### config.mk
export PLATFORM = asap7
export DESIGN_NAME = i2s_apb_regs
export DESIGN_NICKNAME = d
export VERILOG_FILES = /design/src/rtl/i2s_pkg.sv /design/src/rtl/apb_slave_fsm.sv /design/src/rtl/i2s_apb_regs.sv
export SDC_FILE = /design/constraint.sdc
export NUM_CORES = 1
export LEC_CHECK = 0
export CAP_MARGIN = 20
export CELL_PAD_IN_SITES_DETAIL_PLACEMENT = 0
export CELL_PAD_IN_SITES_GLOBAL_PLACEMENT = 1
export CORE_ASPECT_RATIO = 0.7
export CORE_MARGIN = 1.5
export CORE_UTILIZATION = 42
export CORNER = TC
export CTS_BUF_LIST = BUFx8_ASAP7_75t_R
export DETAILED_ROUTE_END_ITERATION = 10
export DONT_BUFFER_PORTS = 1
export PLACE_DENSITY_LB_ADDON = 0.08
export REMOVE_ABC_BUFFERS = 1
export SYNTH_ARGS = -nofsm -noshare
export SYNTH_HDL_FRONTEND = slang
export SYNTH_SLANG_ARGS = --single-unit
### constraint.sdc
# times in ps, capacitances in fF
create_clock -name pclk -period 310 [get_ports pclk]
set_clock_uncertainty 5 [all_clocks]
set_input_delay 46.5 -clock pclk [delete_from_list [all_inputs] [get_ports pclk]]
set_output_delay 46.5 -clock pclk [all_outputs]
set_load 1 [all_outputs]
### src/rtl/i2s_pkg.sv
// Shared types and constants for the I2S APB register block.
// Latency: n/a (types only).
// Backpressure: n/a.
package i2s_pkg;

    typedef enum logic {
        RATE_44K1 = 1'b0,
        RATE_48K  = 1'b1
    } rate_e;

    typedef enum logic [1:0] {
        WS_16   = 2'd0,
        WS_24   = 2'd1,
        WS_32   = 2'd2,
        WS_RSVD = 2'd3
    } wsize_e;

    typedef enum logic {
        FS_16 = 1'b0,
        FS_32 = 1'b1
    } fsize_e;

    typedef enum logic [1:0] {
        STD_I2S  = 2'd0,
        STD_MSB  = 2'd1,
        STD_LSB  = 2'd2,
        STD_RSVD = 2'd3
    } std_e;

    typedef enum logic [1:0] {
        MODE_ST = 2'd0,
        MODE_SR = 2'd1,
        MODE_MT = 2'd2,
        MODE_MR = 2'd3
    } mode_e;

    typedef struct packed {
        logic   soft_rst;
        logic   stop;
        logic   mute;
        mode_e  mode;
        std_e   std;
        logic   mclk_en;
        fsize_e frame;
        wsize_e wsize;
        rate_e  rate;
        logic   stereo;
    } ctrl_t;

    typedef enum logic [1:0] {
        ST_IDLE   = 2'd0,
        ST_ACCESS = 2'd1,
        ST_WAIT   = 2'd2
    } apb_state_e;

    localparam logic [7:0] OFF_CTRL     = 8'h00;
    localparam logic [7:0] OFF_STATUS   = 8'h04;
    localparam logic [7:0] OFF_TXDATA   = 8'h08;
    localparam logic [7:0] OFF_RXDATA   = 8'h0C;
    localparam logic [7:0] OFF_IRQ_EN   = 8'h10;
    localparam logic [7:0] OFF_IRQ_STAT = 8'h14;

    localparam int IRQ_TX_OVER  = 0;
    localparam int IRQ_RX_UNDER = 1;
    localparam int IRQ_RX_AVAIL = 2;
    localparam int IRQ_W        = 3;

endpackage

### src/rtl/apb_slave_fsm.sv
// APB handshake sequencer with bounded wait states for a full Tx path.
// Latency: pready in the first penable cycle unless stalled; stall ends on tx_ready or timeout.
// Backpressure: stall holds pready low for at most TIMEOUT cycles.
module apb_slave_fsm
    import i2s_pkg::*;
#(
    parameter int TIMEOUT = 16
) (
    input  logic pclk,
    input  logic preset,
    input  logic psel,
    input  logic penable,
    input  logic stall,
    input  logic tx_ready,
    output logic pready
);

    localparam int CW = $clog2(TIMEOUT + 1);

    apb_state_e      state;
    apb_state_e      state_nxt;
    logic [CW-1:0]   cnt;
    logic            expired;

    assign expired = (cnt == '0);

    always_ff @(posedge pclk) begin
        if (preset) begin
            state <= ST_IDLE;
            cnt   <= '0;
        end else begin
            state <= state_nxt;
            // counter holds the number of wait cycles still allowed after the current one
            if (state == ST_ACCESS && state_nxt == ST_WAIT) begin
                cnt <= CW'(TIMEOUT - 1);
            end else if (state == ST_WAIT && !expired) begin
                cnt <= cnt - CW'(1);
            end
        end
    end

    always_comb begin
        state_nxt = state;
        case (state)
            ST_IDLE:   if (psel && !penable) state_nxt = ST_ACCESS;
            ST_ACCESS: state_nxt = (psel && penable && stall) ? ST_WAIT : ST_IDLE;
            ST_WAIT:   if (tx_ready || expired) state_nxt = ST_IDLE;
            default:   state_nxt = ST_IDLE;
        endcase
    end

    always_comb begin
        pready = 1'b0;
        if (!preset) begin
            case (state)
                ST_ACCESS: pready = psel & penable & !stall;
                ST_WAIT:   pready = tx_ready | expired;
                default:   pready = 1'b0;
            endcase
        end
    end

endmodule

### src/rtl/i2s_apb_regs.sv
// APB register file for the I2S core: control, status, Tx/Rx data windows, interrupts.
// Latency: zero wait states except a TXDATA write while the Tx FIFO is full.
// Backpressure: full Tx FIFO stalls the APB transfer up to TIMEOUT cycles, then errors.
module i2s_apb_regs
    import i2s_pkg::*;
#(
    parameter int DW            = 32,
    parameter int AW            = 8,
    parameter int STALL_ON_FULL = 1,
    parameter int TIMEOUT       = 16
) (
    input  logic          pclk,
    input  logic          preset,
    input  logic          psel,
    input  logic          penable,
    input  logic          pwrite,
    input  logic [AW-1:0] paddr,
    input  logic [DW-1:0] pwdata,
    output logic [DW-1:0] prdata,
    output logic          pready,
    output logic          pslverr,
    output logic [DW-1:0] tx_data,
    output logic          tx_valid,
    input  logic          tx_ready,
    input  logic [DW-1:0] rx_data,
    input  logic          rx_valid,
    output logic          rx_ready,
    output ctrl_t         ctrl,
    output logic          soft_rst,
    output logic          irq
);

    localparam int WA = AW - 2;

    logic [WA-1:0]    widx;
    logic             is_ctrl, is_stat, is_tx, is_rx, is_ien, is_ist;
    logic             wr_tx, rd_rx, wr_ctrl, wsize_bad, dec_err, err_cond;
    logic             stall, done, ok, wr_ok, rd_ok, ctrl_we;
    ctrl_t            ctrl_q, ctrl_nxt;
    logic [IRQ_W-1:0] irq_en_q, irq_stat_q, irq_set, irq_clr;
    logic             rx_valid_q, irq_q;
    logic             unused_bits;

    assign unused_bits = ^{paddr[1:0], pwdata[DW-1:13]};

    assign widx    = paddr[AW-1:2];
    assign is_ctrl = (widx == WA'(OFF_CTRL >> 2));
    assign is_stat = (widx == WA'(OFF_STATUS >> 2));
    assign is_tx   = (widx == WA'(OFF_TXDATA >> 2));
    assign is_rx   = (widx == WA'(OFF_RXDATA >> 2));
    assign is_ien  = (widx == WA'(OFF_IRQ_EN >> 2));
    assign is_ist  = (widx == WA'(OFF_IRQ_STAT >> 2));

    assign wr_tx     = is_tx & pwrite;
    assign rd_rx     = is_rx & !pwrite;
    assign wr_ctrl   = is_ctrl & pwrite;
    assign wsize_bad = wr_ctrl & (pwdata[3:2] == 2'b11);
    assign dec_err   = !(is_ctrl | is_ien | is_ist | (is_stat & !pwrite) | wr_tx | rd_rx);
    assign err_cond  = dec_err | (wr_tx & !tx_ready) | (rd_rx & !rx_valid) | wsize_bad;
    assign stall     = wr_tx & !tx_ready & (STALL_ON_FULL != 0);

    apb_slave_fsm #(
        .TIMEOUT (TIMEOUT)
    ) u_fsm (
        .pclk     (pclk),
        .preset   (preset),
        .psel     (psel),
        .penable  (penable),
        .stall    (stall),
        .tx_ready (tx_ready),
        .pready   (done)
    );

    assign pready  = done;
    assign pslverr = done & err_cond;
    assign ok      = done & !err_cond;
    assign wr_ok   = ok & pwrite;
    assign rd_ok   = ok & !pwrite;
    // CTRL still takes its other fields when the word-size code is reserved
    assign ctrl_we = done & wr_ctrl;

    assign tx_valid = ok & wr_tx;
    assign tx_data  = tx_valid ? pwdata : '0;
    assign rx_ready = ok & rd_rx;
    assign soft_rst = ctrl_we & pwdata[12];

    always_comb begin
        prdata = '0;
        if (rd_ok) begin
            if (is_ctrl)      prdata = DW'(ctrl_q);
            else if (is_stat) prdata = DW'({rx_valid, tx_ready});
            else if (is_rx)   prdata = rx_data;
            else if (is_ien)  prdata = DW'(irq_en_q);
            else if (is_ist)  prdata = DW'(irq_stat_q);
        end
    end

    always_comb begin
        ctrl_nxt          = ctrl_t'(pwdata[12:0]);
        ctrl_nxt.soft_rst = 1'b0;
        if (wsize_bad) ctrl_nxt.wsize = ctrl_q.wsize;
    end

    always_comb begin
        irq_set               = '0;
        irq_set[IRQ_TX_OVER]  = done & wr_tx & !tx_ready;
        irq_set[IRQ_RX_UNDER] = done & rd_rx & !rx_valid;
        irq_set[IRQ_RX_AVAIL] = rx_valid & !rx_valid_q;
        irq_clr               = (wr_ok & is_ist) ? pwdata[IRQ_W-1:0] : '0;
    end

    always_ff @(posedge pclk) begin
        if (preset) begin
            ctrl_q     <= ctrl_t'('0);
            irq_en_q   <= '0;
            irq_stat_q <= '0;
            rx_valid_q <= 1'b0;
            irq_q      <= 1'b0;
        end else begin
            rx_valid_q <= rx_valid;
            // set is applied after clear so a coincident event is never lost
            irq_stat_q <= (irq_stat_q & ~irq_clr) | irq_set;
            irq_q      <= |(irq_stat_q & irq_en_q);
            if (ctrl_we) ctrl_q <= ctrl_nxt;
            if (wr_ok && is_ien) irq_en_q <= pwdata[IRQ_W-1:0];
        end
    end

    assign irq  = irq_q & !preset;
    assign ctrl = preset ? ctrl_t'('0) : ctrl_q;

endmodule

## Word-level counts from Yosys, hierarchy flattened

Index checks and enable logic that the tools add are counted.

- Register bits: 27
- Input bits: 79
- Logic and storage cells: 105

- Add/sub/neg operators: 1
- Eq/ne operators: 9
- Multiplexer cells: 17
- Bitwise operators: 38
- Reduce and logical (&&, ||, !) cells: 24

Operator list:

| kind | count |
|---|---|
| 32-bit 2-to-1 mux | 5 |
| 1-bit bitwise AND | 24 |
| 6-bit by 2-bit == test with 1-bit output, second input constant | 2 |
| 6-bit by 3-bit == test with 1-bit output, second input constant | 2 |
| 12-bit 2-to-1 mux | 1 |
| 1-bit logical NOT | 10 |
| 3-bit 2-to-1 mux | 3 |
| 1-bit bitwise OR | 9 |
| 4-bit 2-to-1 mux | 2 |
| 3-bit bitwise AND | 2 |
| 2-bit == test, second input constant | 3 |
| 6-bit by 1-bit == test with 1-bit output, second input constant | 1 |
| 1-bit logical AND | 6 |
| 6-bit logical NOT | 1 |
| 2-bit 2-to-1 mux | 3 |
| 2-bit case mux with 3 select lines | 1 |
| 5-bit logical NOT | 1 |
| 5-bit by 1-bit subtractor with 5-bit output, second input constant | 1 |
| 3-bit NOT | 1 |
| 3-bit bitwise OR | 1 |
| 3-bit OR reduction | 1 |
| 2-bit by 1-bit == test with 1-bit output, second input constant | 1 |
| 2-bit logical NOT | 1 |
| 1-bit case mux with 2 select lines | 1 |
| 6 further kinds | 6 |

## Logic depth before layout (Yosys ltp)

Gate-level depths: netlist of the first run.

- Depth after elaboration: 18
- Gate-level depth with buffers: 9
- Mapped depth without buffers: 7

## Cells and area by module

Synthesis of the first run repeated with hierarchy kept, for this count alone.

- Cell total of the unflattened synthesis: 264
- Area, all modules: 32.338 sq um

By module, submodules not included:

| module | instances | cells each | area an instance (sq um) | seq. area each (sq um) |
|---|---|---|---|---|
| i2s_apb_regs | 1 | 218 | 26.536 | 5.832 |
| apb_slave_fsm | 1 | 46 | 5.803 | 2.041 |

## Least setup slack after synthesis of the first run

OpenSTA, ideal clock, no wires.

- Path kind: input to output
- Start: input port paddr[4]
- End: output port tx_data[22]
- Arrival time: 284.6 ps
- Required time: 258.5 ps
- Slack: -26.1 ps
- Cell stages on the path: 8
- Path buffers: 2
- Path through: OR4x1 OR4x2 AOI21x1 AND2x4 BUFx12f NOR3x2 BUFx12f AND2x4

- Word-level cells in the longest chain between the ends: 14

Ends and longest elaborated chain:

| what | line | text |
|---|---|---|
| from (decl) | i2s_apb_regs.sv:17 | `input logic [AW-1:0] paddr,` |
| 6-bit by 3-bit == test with 1-bit output or 6-bit logical NOT (tied branches) | i2s_apb_regs.sv:51, i2s_apb_regs.sv:47 |  |
| 1-bit bitwise OR (5 in a row) | i2s_apb_regs.sv:58 | `assign dec_err = !(is_ctrl \| is_ien \| is_ist \| (is_stat & !pwrite) \| wr_tx \| rd_rx);` |
| 1-bit logical NOT | i2s_apb_regs.sv:58 |  |
| 1-bit bitwise OR (3 in a row) | i2s_apb_regs.sv:59 | `assign err_cond = dec_err \| (wr_tx & !tx_ready) \| (rd_rx & !rx_valid) \| wsize_bad;` |
| 1-bit logical NOT | i2s_apb_regs.sv:76 | `assign ok = done & !err_cond;` |
| 1-bit bitwise AND | i2s_apb_regs.sv:76 |  |
| 1-bit bitwise AND (*) | i2s_apb_regs.sv:82 | `assign tx_valid = ok & wr_tx;` |
| named net tx_valid | i2s_apb_regs.sv:23 | `output logic tx_valid,` |
| 32-bit 2-to-1 mux (*) | i2s_apb_regs.sv:83 | `assign tx_data = tx_valid ? pwdata : '0;` |
| to (decl) | i2s_apb_regs.sv:22 | `output logic [DW-1:0] tx_data,` |

Mark *: on every way through the listed nets, which the timed path passes. The rest lies on a longest branch.

## Worst setup path in the final report of the first run

- Start: register u_fsm.cnt[2]
- End: output port prdata[12]

- Word-level cells in the longest chain between the ends: 7

Ends and longest elaborated chain:

| what | line | text |
|---|---|---|
| from (decl) | apb_slave_fsm.sv:22 | `logic [CW-1:0] cnt;` |
| from (signal assigned) | apb_slave_fsm.sv:35 | `cnt <= CW'(TIMEOUT - 1);` |
| from (signal assigned) | apb_slave_fsm.sv:37 | `cnt <= cnt - CW'(1);` |
| 5-bit logical NOT | apb_slave_fsm.sv:25 | `assign expired = (cnt == '0);` |
| 1-bit bitwise OR | apb_slave_fsm.sv:57 | `ST_WAIT: pready = tx_ready \| expired;` |
| 1-bit case mux with 2 select lines | apb_slave_fsm.sv:55 | `case (state)` |
| 1-bit 2-to-1 mux | apb_slave_fsm.sv:54 | `if (!preset) begin` |
| 1-bit bitwise AND | i2s_apb_regs.sv:76 |  |
| 1-bit bitwise AND | i2s_apb_regs.sv:78 | `assign rd_ok = ok & !pwrite;` |
| 32-bit 2-to-1 mux | i2s_apb_regs.sv:89 | `if (rd_ok) begin` |
| to (decl) | i2s_apb_regs.sv:19 | `output logic [DW-1:0] prdata,` |

Every way passes these cells.

==> results of run 1 <==
kinds of logic after synthesis:
group                  after synthesis  synth area share
XOR/XNOR                             4            0.0192
other                                1           0.00131
buffers and inverters               49             0.107
flip-flops                          27             0.236
AO/OA/AOI/OAI                       60             0.204
AND/OR/NAND/NOR                    134             0.432
Yosys cell counts, types with 7 or more instances:
cell type,count,area [sq um]
AND2x2,22,1.92
AND2x4,30,4.37
AND3x1,23,2.01
AO21x1,15,1.31
AO32x1,12,1.40
BUFx2,11,0.802
DFFHQNx1,27,7.87
INVx1,28,1.22
NAND2x1,9,0.787
NOR2x1,19,1.66
OA21x2,11,1.12
OR4x1,7,0.714
state kept, by name, summed over array words and instances, names as in the netlist:
signal and count:
irq_stat_q 3, u_fsm.cnt 5, ctrl_q 12, rx_valid_q 1
u_fsm.state 2, irq_q 1, irq_en_q 3
per-stage QoR:
| step | utilization | worst slack [ps] | TNS [ps] | area (sq um) | instances |
|---|---|---|---|---|---|
| final | 0.495 | -49.5 | -3092 | 38.2 | 360 |
| after global routing | 0.495 | -58.6 | -3659 | 38.2 | 360 |
| after CTS | 0.491 | -49.0 | -3055 | 37.9 | 358 |
| after detailed placement | 0.460 | -9.55 | -360 | 35.5 | 338 |
| after global placement | 0.460 | -9.22 | -328 | 35.5 | 338 |
| after floorplan | - | -115 | -6360 | 31.0 | 255 |
cell type report:
class | instances | area, sq um
Clock buffer | 3 | 0.525
Clock inverter | 1 | 0.0875
Fill cell | 424 | 38.9
Inverter | 29 | 1.30
Multi-Input combinational cell | 198 | 22.2
Sequential cell | 27 | 7.87
Tap cell | 54 | 1.57
Tie cell | 1 | 0.0437
Timing Repair Buffer | 47 | 4.58
power by group through the flow:
| stage | clock network (W) | registers [W] | logic, W |
|---|---|---|---|
| after floorplan | 0 | 0.000109 | 0.00000878 |
| after global placement | 0 | 0.000109 | 0.0000121 |
| after detailed placement | 0 | 0.000109 | 0.0000121 |
| after CTS | 0.0000720 | 0.000104 | 0.0000160 |
| after global routing | 0.0000739 | 0.000104 | 0.0000171 |
| final | 0.0000699 | 0.000104 | 0.0000164 |
placed cells by master (no fill, tap or decap):
master,n
AND2x2,17
AND2x4,35
AND3x1,23
AND4x1,6
AND5x1,2
AO211x2,1
AO21x1,15
AO221x1,3
AO22x1,1
AO32x1,12
AOI211x1,2
AOI21x1,6
BUFx2,12
BUFx3,24
BUFx6f,11
BUFx8,3
DFFHQNx1,27
INVx1,27
INVx2,2
INVx4,1
NAND2x1,8
NAND2x2,1
NAND3x1,1
NOR2x1,18
NOR2x2,1
NOR3x1,2
NOR3x2,2
OA211x2,6
OA21x2,11
OA222x2,1
OAI21x1,2
OR2x2,3
OR3x1,6
OR4x1,7
OR4x2,1
OR5x1,1
TIELOx1,1
XNOR2x2,1
XOR2x2,3
worst reg2reg max path, stage by stage (launching register included):
cell and delay, ps:
DFFHQNx1 56, AND5x1 48, AND4x1 36, AOI21x1 12, AND2x4 26, BUFx3 31
INVx2 19, AND4x1 37, OA211x2 28
layer usage:
| layer | GRT usage | vias up | wire, microns | part of all wire |
|---|---|---|---|---|
| M3 | 0.132 | 249 | 358 | 0.36 |
| M7 | 0 | - | 0 | 0 |
| M2 | 0.178 | 1362 | 384 | 0.39 |
| M6 | 0 | 0 | 0 | 0 |
| M5 | 0.0325 | 0 | 86 | 0.087 |
| M1 | - | 1007 | - | - |
| M4 | 0.0560 | 82 | 157 | 0.16 |
worst max-delay path by stage:
stage,from,endpoint
finish,u_fsm.cnt[2],prdata[12]
floorplan,paddr[4],tx_data[0]
CTS,u_fsm.cnt[2],prdata[19]
detailed placement,paddr[4],tx_data[31]
global placement,paddr[4],tx_data[1]
global route,u_fsm.cnt[1],prdata[28]
timing repair:
action / 4_1_cts / 5_1_grt
gates cloned: 3 / 0
resized for setup: 16 / 5
pin swaps: 20 / 15
hold buffers: 12 / 0
hold endpoints to repair: 19 / 0
setup endpoints to repair: 69 / 70
setup buffers: 1 / 2
==> flow_summary.ini, run 1 <==
[clocking]
path_clk_slew_ps = 21
clock-sinks = 27
cts_root_buf = BUFx8
clk_latency_ps = 48
tritoncts = built
h-tree-depth = 1
cts_inserted_buffers = 3
clockBufferDepth = 2

[worst_setup_path]
cp_num_buf_inv = 1
crit_family = simple AND/OR/NAND/NOR gates
cp.depth = 7
cp_data_required_time_ps = 259
reg2reg_to = ctrl_q[3]
cp_slowest_stage_delay_ps = 56
rrSetupSlack_ps = 0.7
crit_path_cell_trace = AND5x1 > AND4x1 > AOI21x1 > AND2x4 > NOR3x2 > BUFx6f > AND3x1
crit_slowest_cell = DFFHQNx1
crit_type = register to primary output
worst_r2r_path_depth = 8
cp.arrival_ps = 308
crit_path_end_kind = primary output
start_kind = register
r2r-start = u_fsm.cnt[2]
crit_path_max_fanout = 11

[yosys]
syn_inst = 275
postSynthAreaPerCell_sq_um = 0.121
ys_types = 35
yosys_most_used_dff = DFFHQNx1
seq_area_frac_synth = 0.236
syn_area_sq_um = 33.3
yosysWarningCount = 1
ys_ff_latch = 27
synthArstFlopShare = 0

[timing]
layout_worst_path_cycle_share = 1.16
finalCriticalPeriod_ps = 360
finalHoldViolCount = 0
slew_headroom = 0.783
rsz0062_at_grt = yes
clock.fmax_mhz = 2780
worst_slew_pin_slew_ps = 69.5
holdWs_ps = 0.233
setup_ws_ps = -49.5
slew_viol_final = 0
setup_violations = 69

[power_and_ir_drop]
internal_power_w = 0.000146
power_frac_comb = 0.086
switching_share = 0.234
cellLeakagePower_nw = 44.8
p_seq_frac = 0.548
ir_drop_mv = 2.42
clkPwrFrac = 0.367
switchingPower_w = 0.0000447
pwr_density_cell_nw_per_um2 = 4990
totalPowerFinal_w = 0.000191

[worst_hold_path]
min_to = u_fsm.state[0]
worstHoldPathCells = 2
min-delay-start = penable
min_path_type = primary input to register

[grt]
grt_pass1_vias = 2601
grt_overflow = 0
grt_first_pass_wirelength_microns = 1430
grt_max_degree = 19
groute.usage.overall = 0.0804

[die]
core_sq_um = 77.2
io_pins = 162
initial_utilization = 0.432
row_count = 27
die_w_microns = 13.6
die-area_sq_um = 143
dieHeight_microns = 10.5

[route]
postRouteAntennaNets = 0
drtIter0Drc = 42
wire_per_inst_microns = 2.74
vias_per_cell = 7.50
num_vias = 2700
totalWireLength_microns = 987
drc_errors = 0
drtPass1Iterations = 4

[final_layout]
drive_gt1_frac = 0.444
area_delta_synth_final_pct = 14.7
diodes = 0
nNetsFinal = 386

[job]
maxCapViolCount = 0

[outcome]
status = finished with violations
violations = setup timing

[placed_design]
numPortBuffers = 0
dp_hpwl_microns = 780
gp_congestion = 0.543
(Power assumes the default switching activity.)
==> run 2, diff against run 1 <==
CELL_PAD_IN_SITES_GLOBAL_PLACEMENT = 2   (was 1)
CORE_UTILIZATION = 33   (was 42)
==> run 2 against run 1 <==
Net effect: the run still ends with setup timing unresolved; worst setup slack got worse by 4.2 ps; via count rose by 2.1%; flip-flop and latch count did not move; clock-buffer cell count did not move; utilization fell by 7.5 points; total power rose by 1.3%; first-iteration DRC count rose by 93%; critical path depth rose by 1; combinational power rose by 7%; global-route usage fell by 0.90 points.
==> flow_summary.ini, run 2 (same netlist as run 1, synthesis figures left out) <==
[final_layout]
multi_input_area_sq_um = 22.9
most-common-layout-cells = 39 x AND2x4, 28 x INVx1, 28 x BUFx3
diodes = 0
top_register = ctrl_q
finish.utilization = 0.420
area_delta_synth_final_pct = 22.5
seq_area_sq_um = 7.87
fill_cells = 532
final_common_cell = AND2x4
largest_reg_flops = 12
reg_top3 = ctrl_q (12), u_fsm.cnt (5)
fin_area_sq_um = 40.8
drive_gt1_frac = 0.466
nNetsFinal = 400

[worst_setup_path]
worst_r2r_path_depth = 10
crit_path_max_fanout = 5
crit_path_end_kind = primary output
start_kind = register
crit_type = register to primary output
cp.arrival_ps = 312
cp_data_required_time_ps = 259

[power_and_ir_drop]
switchingPower_w = 0.0000461
clkPwrFrac = 0.368
internal_power_w = 0.000147
cellLeakagePower_nw = 50.2
pwr_density_cell_nw_per_um2 = 4730
totalPowerFinal_w = 0.000193
switching_share = 0.239
power_frac_comb = 0.091
ir_drop_mv = 2.52
p_seq_frac = 0.541

[clocking]
cts_inserted_buffers = 3
clockBufferDepth = 2
clock-sinks = 27
path_clk_slew_ps = 20
clk_latency_ps = 48
h-tree-depth = 1
cts_root_buf = BUFx8
tritoncts = built

[timing]
finalCriticalPeriod_ps = 364
slew_viol_final = 0
clock.fmax_mhz = 2750
holdWs_ps = 0.193
layout_worst_path_cycle_share = 1.17
rsz0062_at_grt = yes
worst_slew_pin_slew_ps = 91.5
setup_ws_ps = -53.7
finalHoldViolCount = 0
tns_ps = -3393
setup_violations = 77
slew_headroom = 0.714

[worst_hold_path]
min_path_type = primary input to register
worstHoldPathCells = 2

[route]
wl_m4_microns = 150
vias_per_cell = 7.25
m2_length_microns = 448
totalWireLength_microns = 1070
drtIter0Drc = 81
postRouteAntennaNets = 0
wire_per_inst_microns = 2.81
num_vias = 2756
drc_errors = 0
dr_wl_m3_microns = 374
drtPass1Iterations = 3

[die]
io_pins = 162
core_sq_um = 97.1
row_count = 30
die_w_microns = 15.0
dieHeight_microns = 11.4
initial_utilization = 0.343
die-area_sq_um = 171

[grt]
grt_max_degree = 22
grt_first_pass_wirelength_microns = 1550
grt_overflow = 0
groute.usage.overall = 0.0714
grt_pass1_vias = 2576

[placed_design]
dp_hpwl_microns = 846
dpl-instance-area_sq_um = 35.8
numPortBuffers = 0
gp_congestion = 0.542

[outcome]
status = finished with violations
violations = setup timing

[job]
maxCapViolCount = 0
run 2: worst max-delay path, stage by stage (launching register included):
cell and delay (ps):
DFFHQNx1 60, AND5x2 45, AND4x1 33, AOI21x1 12, AND2x4 26, BUFx6f 22, NOR3x2 15, BUFx3 23
AND3x1 26
run 2: area by class of cell:
| type | count | area share |
|---|---|---|
| Clock inverter | 1 | 0.00214 |
| Multi-Input combinational cell | 199 | 0.561 |
| Inverter | 29 | 0.0325 |
| Tie cell | 1 | 0.00107 |
| Clock buffer | 3 | 0.0129 |
| Timing Repair Buffer | 60 | 0.155 |
| Sequential cell | 27 | 0.193 |
| Tap cell | 60 | 0.0429 |
run 2: power groups by stage:
| stage | logic, W | registers [W] | clock network [W] |
|---|---|---|---|
| after floorplan | 0.00000878 | 0.000109 | 0 |
| after global placement | 0.0000124 | 0.000109 | 0 |
| after detailed placement | 0.0000124 | 0.000109 | 0 |
| after CTS | 0.0000173 | 0.000105 | 0.0000725 |
| after global routing | 0.0000185 | 0.000104 | 0.0000755 |
| final | 0.0000176 | 0.000104 | 0.0000709 |
run 2: worst paths after layout:
kind | startpoint | end | slack, ps
hold reg to reg | ctrl_q[2] | ctrl_q[2] | 59
setup / recovery | u_fsm.cnt[3] | prdata[0] | -54
hold / removal | penable | u_fsm.state[0] | 0.2
setup reg to reg | u_fsm.cnt[3] | irq_en_q[2] | -21
run 2: repair_timing:
item                                    CTS  global route
hold buffers                             12             0
endpoints found under the setup margin   70            82
gates cloned                              5             1
setup buffers                             6             9
resized for setup                        31            16
hold endpoints to repair                 19             0
pin swaps                                45            23
run 2: per-stage QoR:
step	instances	worst slack (ps)
detailed placement	346	-21.0
global route	380	-64.4
global placement	346	-18.7
floorplan	255	-115
CTS	373	-54.6
finish	380	-53.7
run 2: metal layers:
metal  up-vias  track usage  share of wire
M1        1036            -              -
M2        1425        0.165           0.42
M3         216        0.111           0.35
M4          79       0.0489           0.14
M5           0       0.0311          0.089
M6           0            0              0
M7           -            0              0
==> run 3, diff against run 2 <==
TNS_END_PERCENT = 50   (was default)
==> run 3 against run 2 <==
Net effect: the flow still finishes with violations (setup timing); critical path depth is the same; non-clock buffer count fell by 8; worst hold slack is essentially flat; clock-buffer cell count is the same; sequential share of layout area up 0.77 points; worst setup slack improved by 0.22 ps; global-route usage about the same; die area unchanged; flip-flop and latch count unchanged; total power decreased by 0.37%; final cell count is 2.1% lower.
==> flow_summary.ini, run 3 (same netlist as run 1, synthesis figures left out) <==
[outcome]
status = finished with violations
violations = setup timing

[die]
row_count = 30
dieHeight_microns = 11.4
initial_utilization = 0.343
die_w_microns = 15.0
core_sq_um = 97.1
die-area_sq_um = 171
io_pins = 162

[power_and_ir_drop]
switchingPower_w = 0.0000463
internal_power_w = 0.000146
ir_drop_mv = 2.53
totalPowerFinal_w = 0.000192
power_frac_comb = 0.086
clkPwrFrac = 0.371
p_seq_frac = 0.543
pwr_density_cell_nw_per_um2 = 4900
switching_share = 0.241
cellLeakagePower_nw = 46.1

[clocking]
path_clk_slew_ps = 20
h-tree-depth = 1
tritoncts = built
clock-sinks = 27
cts_inserted_buffers = 3
cts_root_buf = BUFx8
clk_latency_ps = 48
clockBufferDepth = 2

[route]
drtPass1Iterations = 3
num_vias = 2739
vias_per_cell = 7.36
totalWireLength_microns = 1060
drtIter0Drc = 75
postRouteAntennaNets = 0
drc_errors = 0
wire_per_inst_microns = 2.84

[worst_setup_path]
rrSetupSlack_ps = -1
crit_path_max_fanout = 5
crit_type = register to primary output
r2r-start = u_fsm.cnt[3]
cp_data_required_time_ps = 259
reg2reg_to = ctrl_q[3]
worst_r2r_path_depth = 8
cp.arrival_ps = 312
crit_path_end_kind = primary output
start_kind = register

[final_layout]
top_register = ctrl_q
nNetsFinal = 392
largest_reg_flops = 12
drive_gt1_frac = 0.452
reg_top3 = ctrl_q (12), u_fsm.cnt (5)
most-common-layout-cells = 33 x AND2x4, 28 x INVx1, 28 x BUFx3
final_common_cell = AND2x4
finish.utilization = 0.404
diodes = 0
area_delta_synth_final_pct = 17.8

[worst_hold_path]
min-delay-start = penable
worstHoldPathCells = 2
min_to = u_fsm.state[0]
min_path_type = primary input to register

[timing]
tns_ps = -3253
slew_headroom = 0.716
holdWs_ps = 0.187
finalHoldViolCount = 0
finalCriticalPeriod_ps = 364
layout_worst_path_cycle_share = 1.17
clock.fmax_mhz = 2750
rsz0062_at_grt = yes
setup_violations = 70
setup_ws_ps = -53.5
worst_slew_pin_slew_ps = 90.9
slew_viol_final = 0

[grt]
grt_max_degree = 22
globalRoutem4Util = 0.0485
groute.usage.overall = 0.0712
grt_busiest_layer = M2
grt_first_pass_wirelength_microns = 1540
grt_use_m3 = 0.110
grt_overflow = 0
grt_pass1_vias = 2559
grtUsagem2 = 0.165

[placed_design]
dp_hpwl_microns = 846
gp_congestion = 0.542
numPortBuffers = 0

[job]
maxCapViolCount = 0
run 3: changes by cell type in the layout (fill, tap and decap cells not counted):
cell,change
BUFx6f,-8
AND2x2,+6
AND2x4,-6
INVx2,+1
INVx5,-1
run 3: routing by layer:
layer	vias up	wire (microns)
M7	-	0
M4	79	147
M6	0	0
M5	0	96
M2	1405	449
M1	1020	-
M3	235	362
run 3: worst max-delay path by stage:
stage,start,to,slack (ps)
floorplan,paddr[4],tx_data[0],-115
global placement,paddr[4],tx_data[23],-19
detailed placement,paddr[4],tx_data[29],-21
CTS,u_fsm.cnt[3],prdata[21],-55
global route,u_fsm.cnt[3],prdata[0],-64
finish,u_fsm.cnt[3],prdata[0],-54
run 3: timing repair:
item                       CTS  global route
gates resized for setup     13             7
setup buffers                2             2
hold buffers                12             0
cloned                       5             1
pin swaps                   40            12
setup endpoints to repair   70            75
hold endpoints to repair    19             0
run 3: power groups by stage:
stage | combinational, W | sequential [W] | clock [W]
global placement | 0.0000124 | 0.000109 | 0
floorplan | 0.00000878 | 0.000109 | 0
global route | 0.0000174 | 0.000104 | 0.0000755
finish | 0.0000165 | 0.000104 | 0.0000713
detailed placement | 0.0000124 | 0.000109 | 0
CTS | 0.0000164 | 0.000105 | 0.0000725
run 3: layout make-up:
cell class                 instances  area, sq um
tie                                1       0.0437
sequential                        27         7.87
tap                               60         1.75
multi-input combinational        199         22.5
clock buffer                       3        0.525
inverter                          29         1.28
timing repair buffer              52         5.16
clock inverter                     1       0.0875
fill                             528         57.8
run 3: through the flow:
stage | cell area (sq um) | std cells | setup WS, ps
floorplan | 31.0 | 255 | -115
global placement | 35.8 | 346 | -18.7
detailed placement | 35.8 | 346 | -21.0
CTS | 38.5 | 369 | -54.8
global route | 39.3 | 372 | -64.0
finish | 39.3 | 372 | -53.5
run 3: worst max-delay path, cell delays in order, from the launching register on:
cell and delay [ps]:
DFFHQNx1 60, AND5x2 45, AND4x1 33, AOI21x1 12, AND2x4 26, BUFx6f 22, NOR3x2 15, BUFx3 23
AND3x1 26
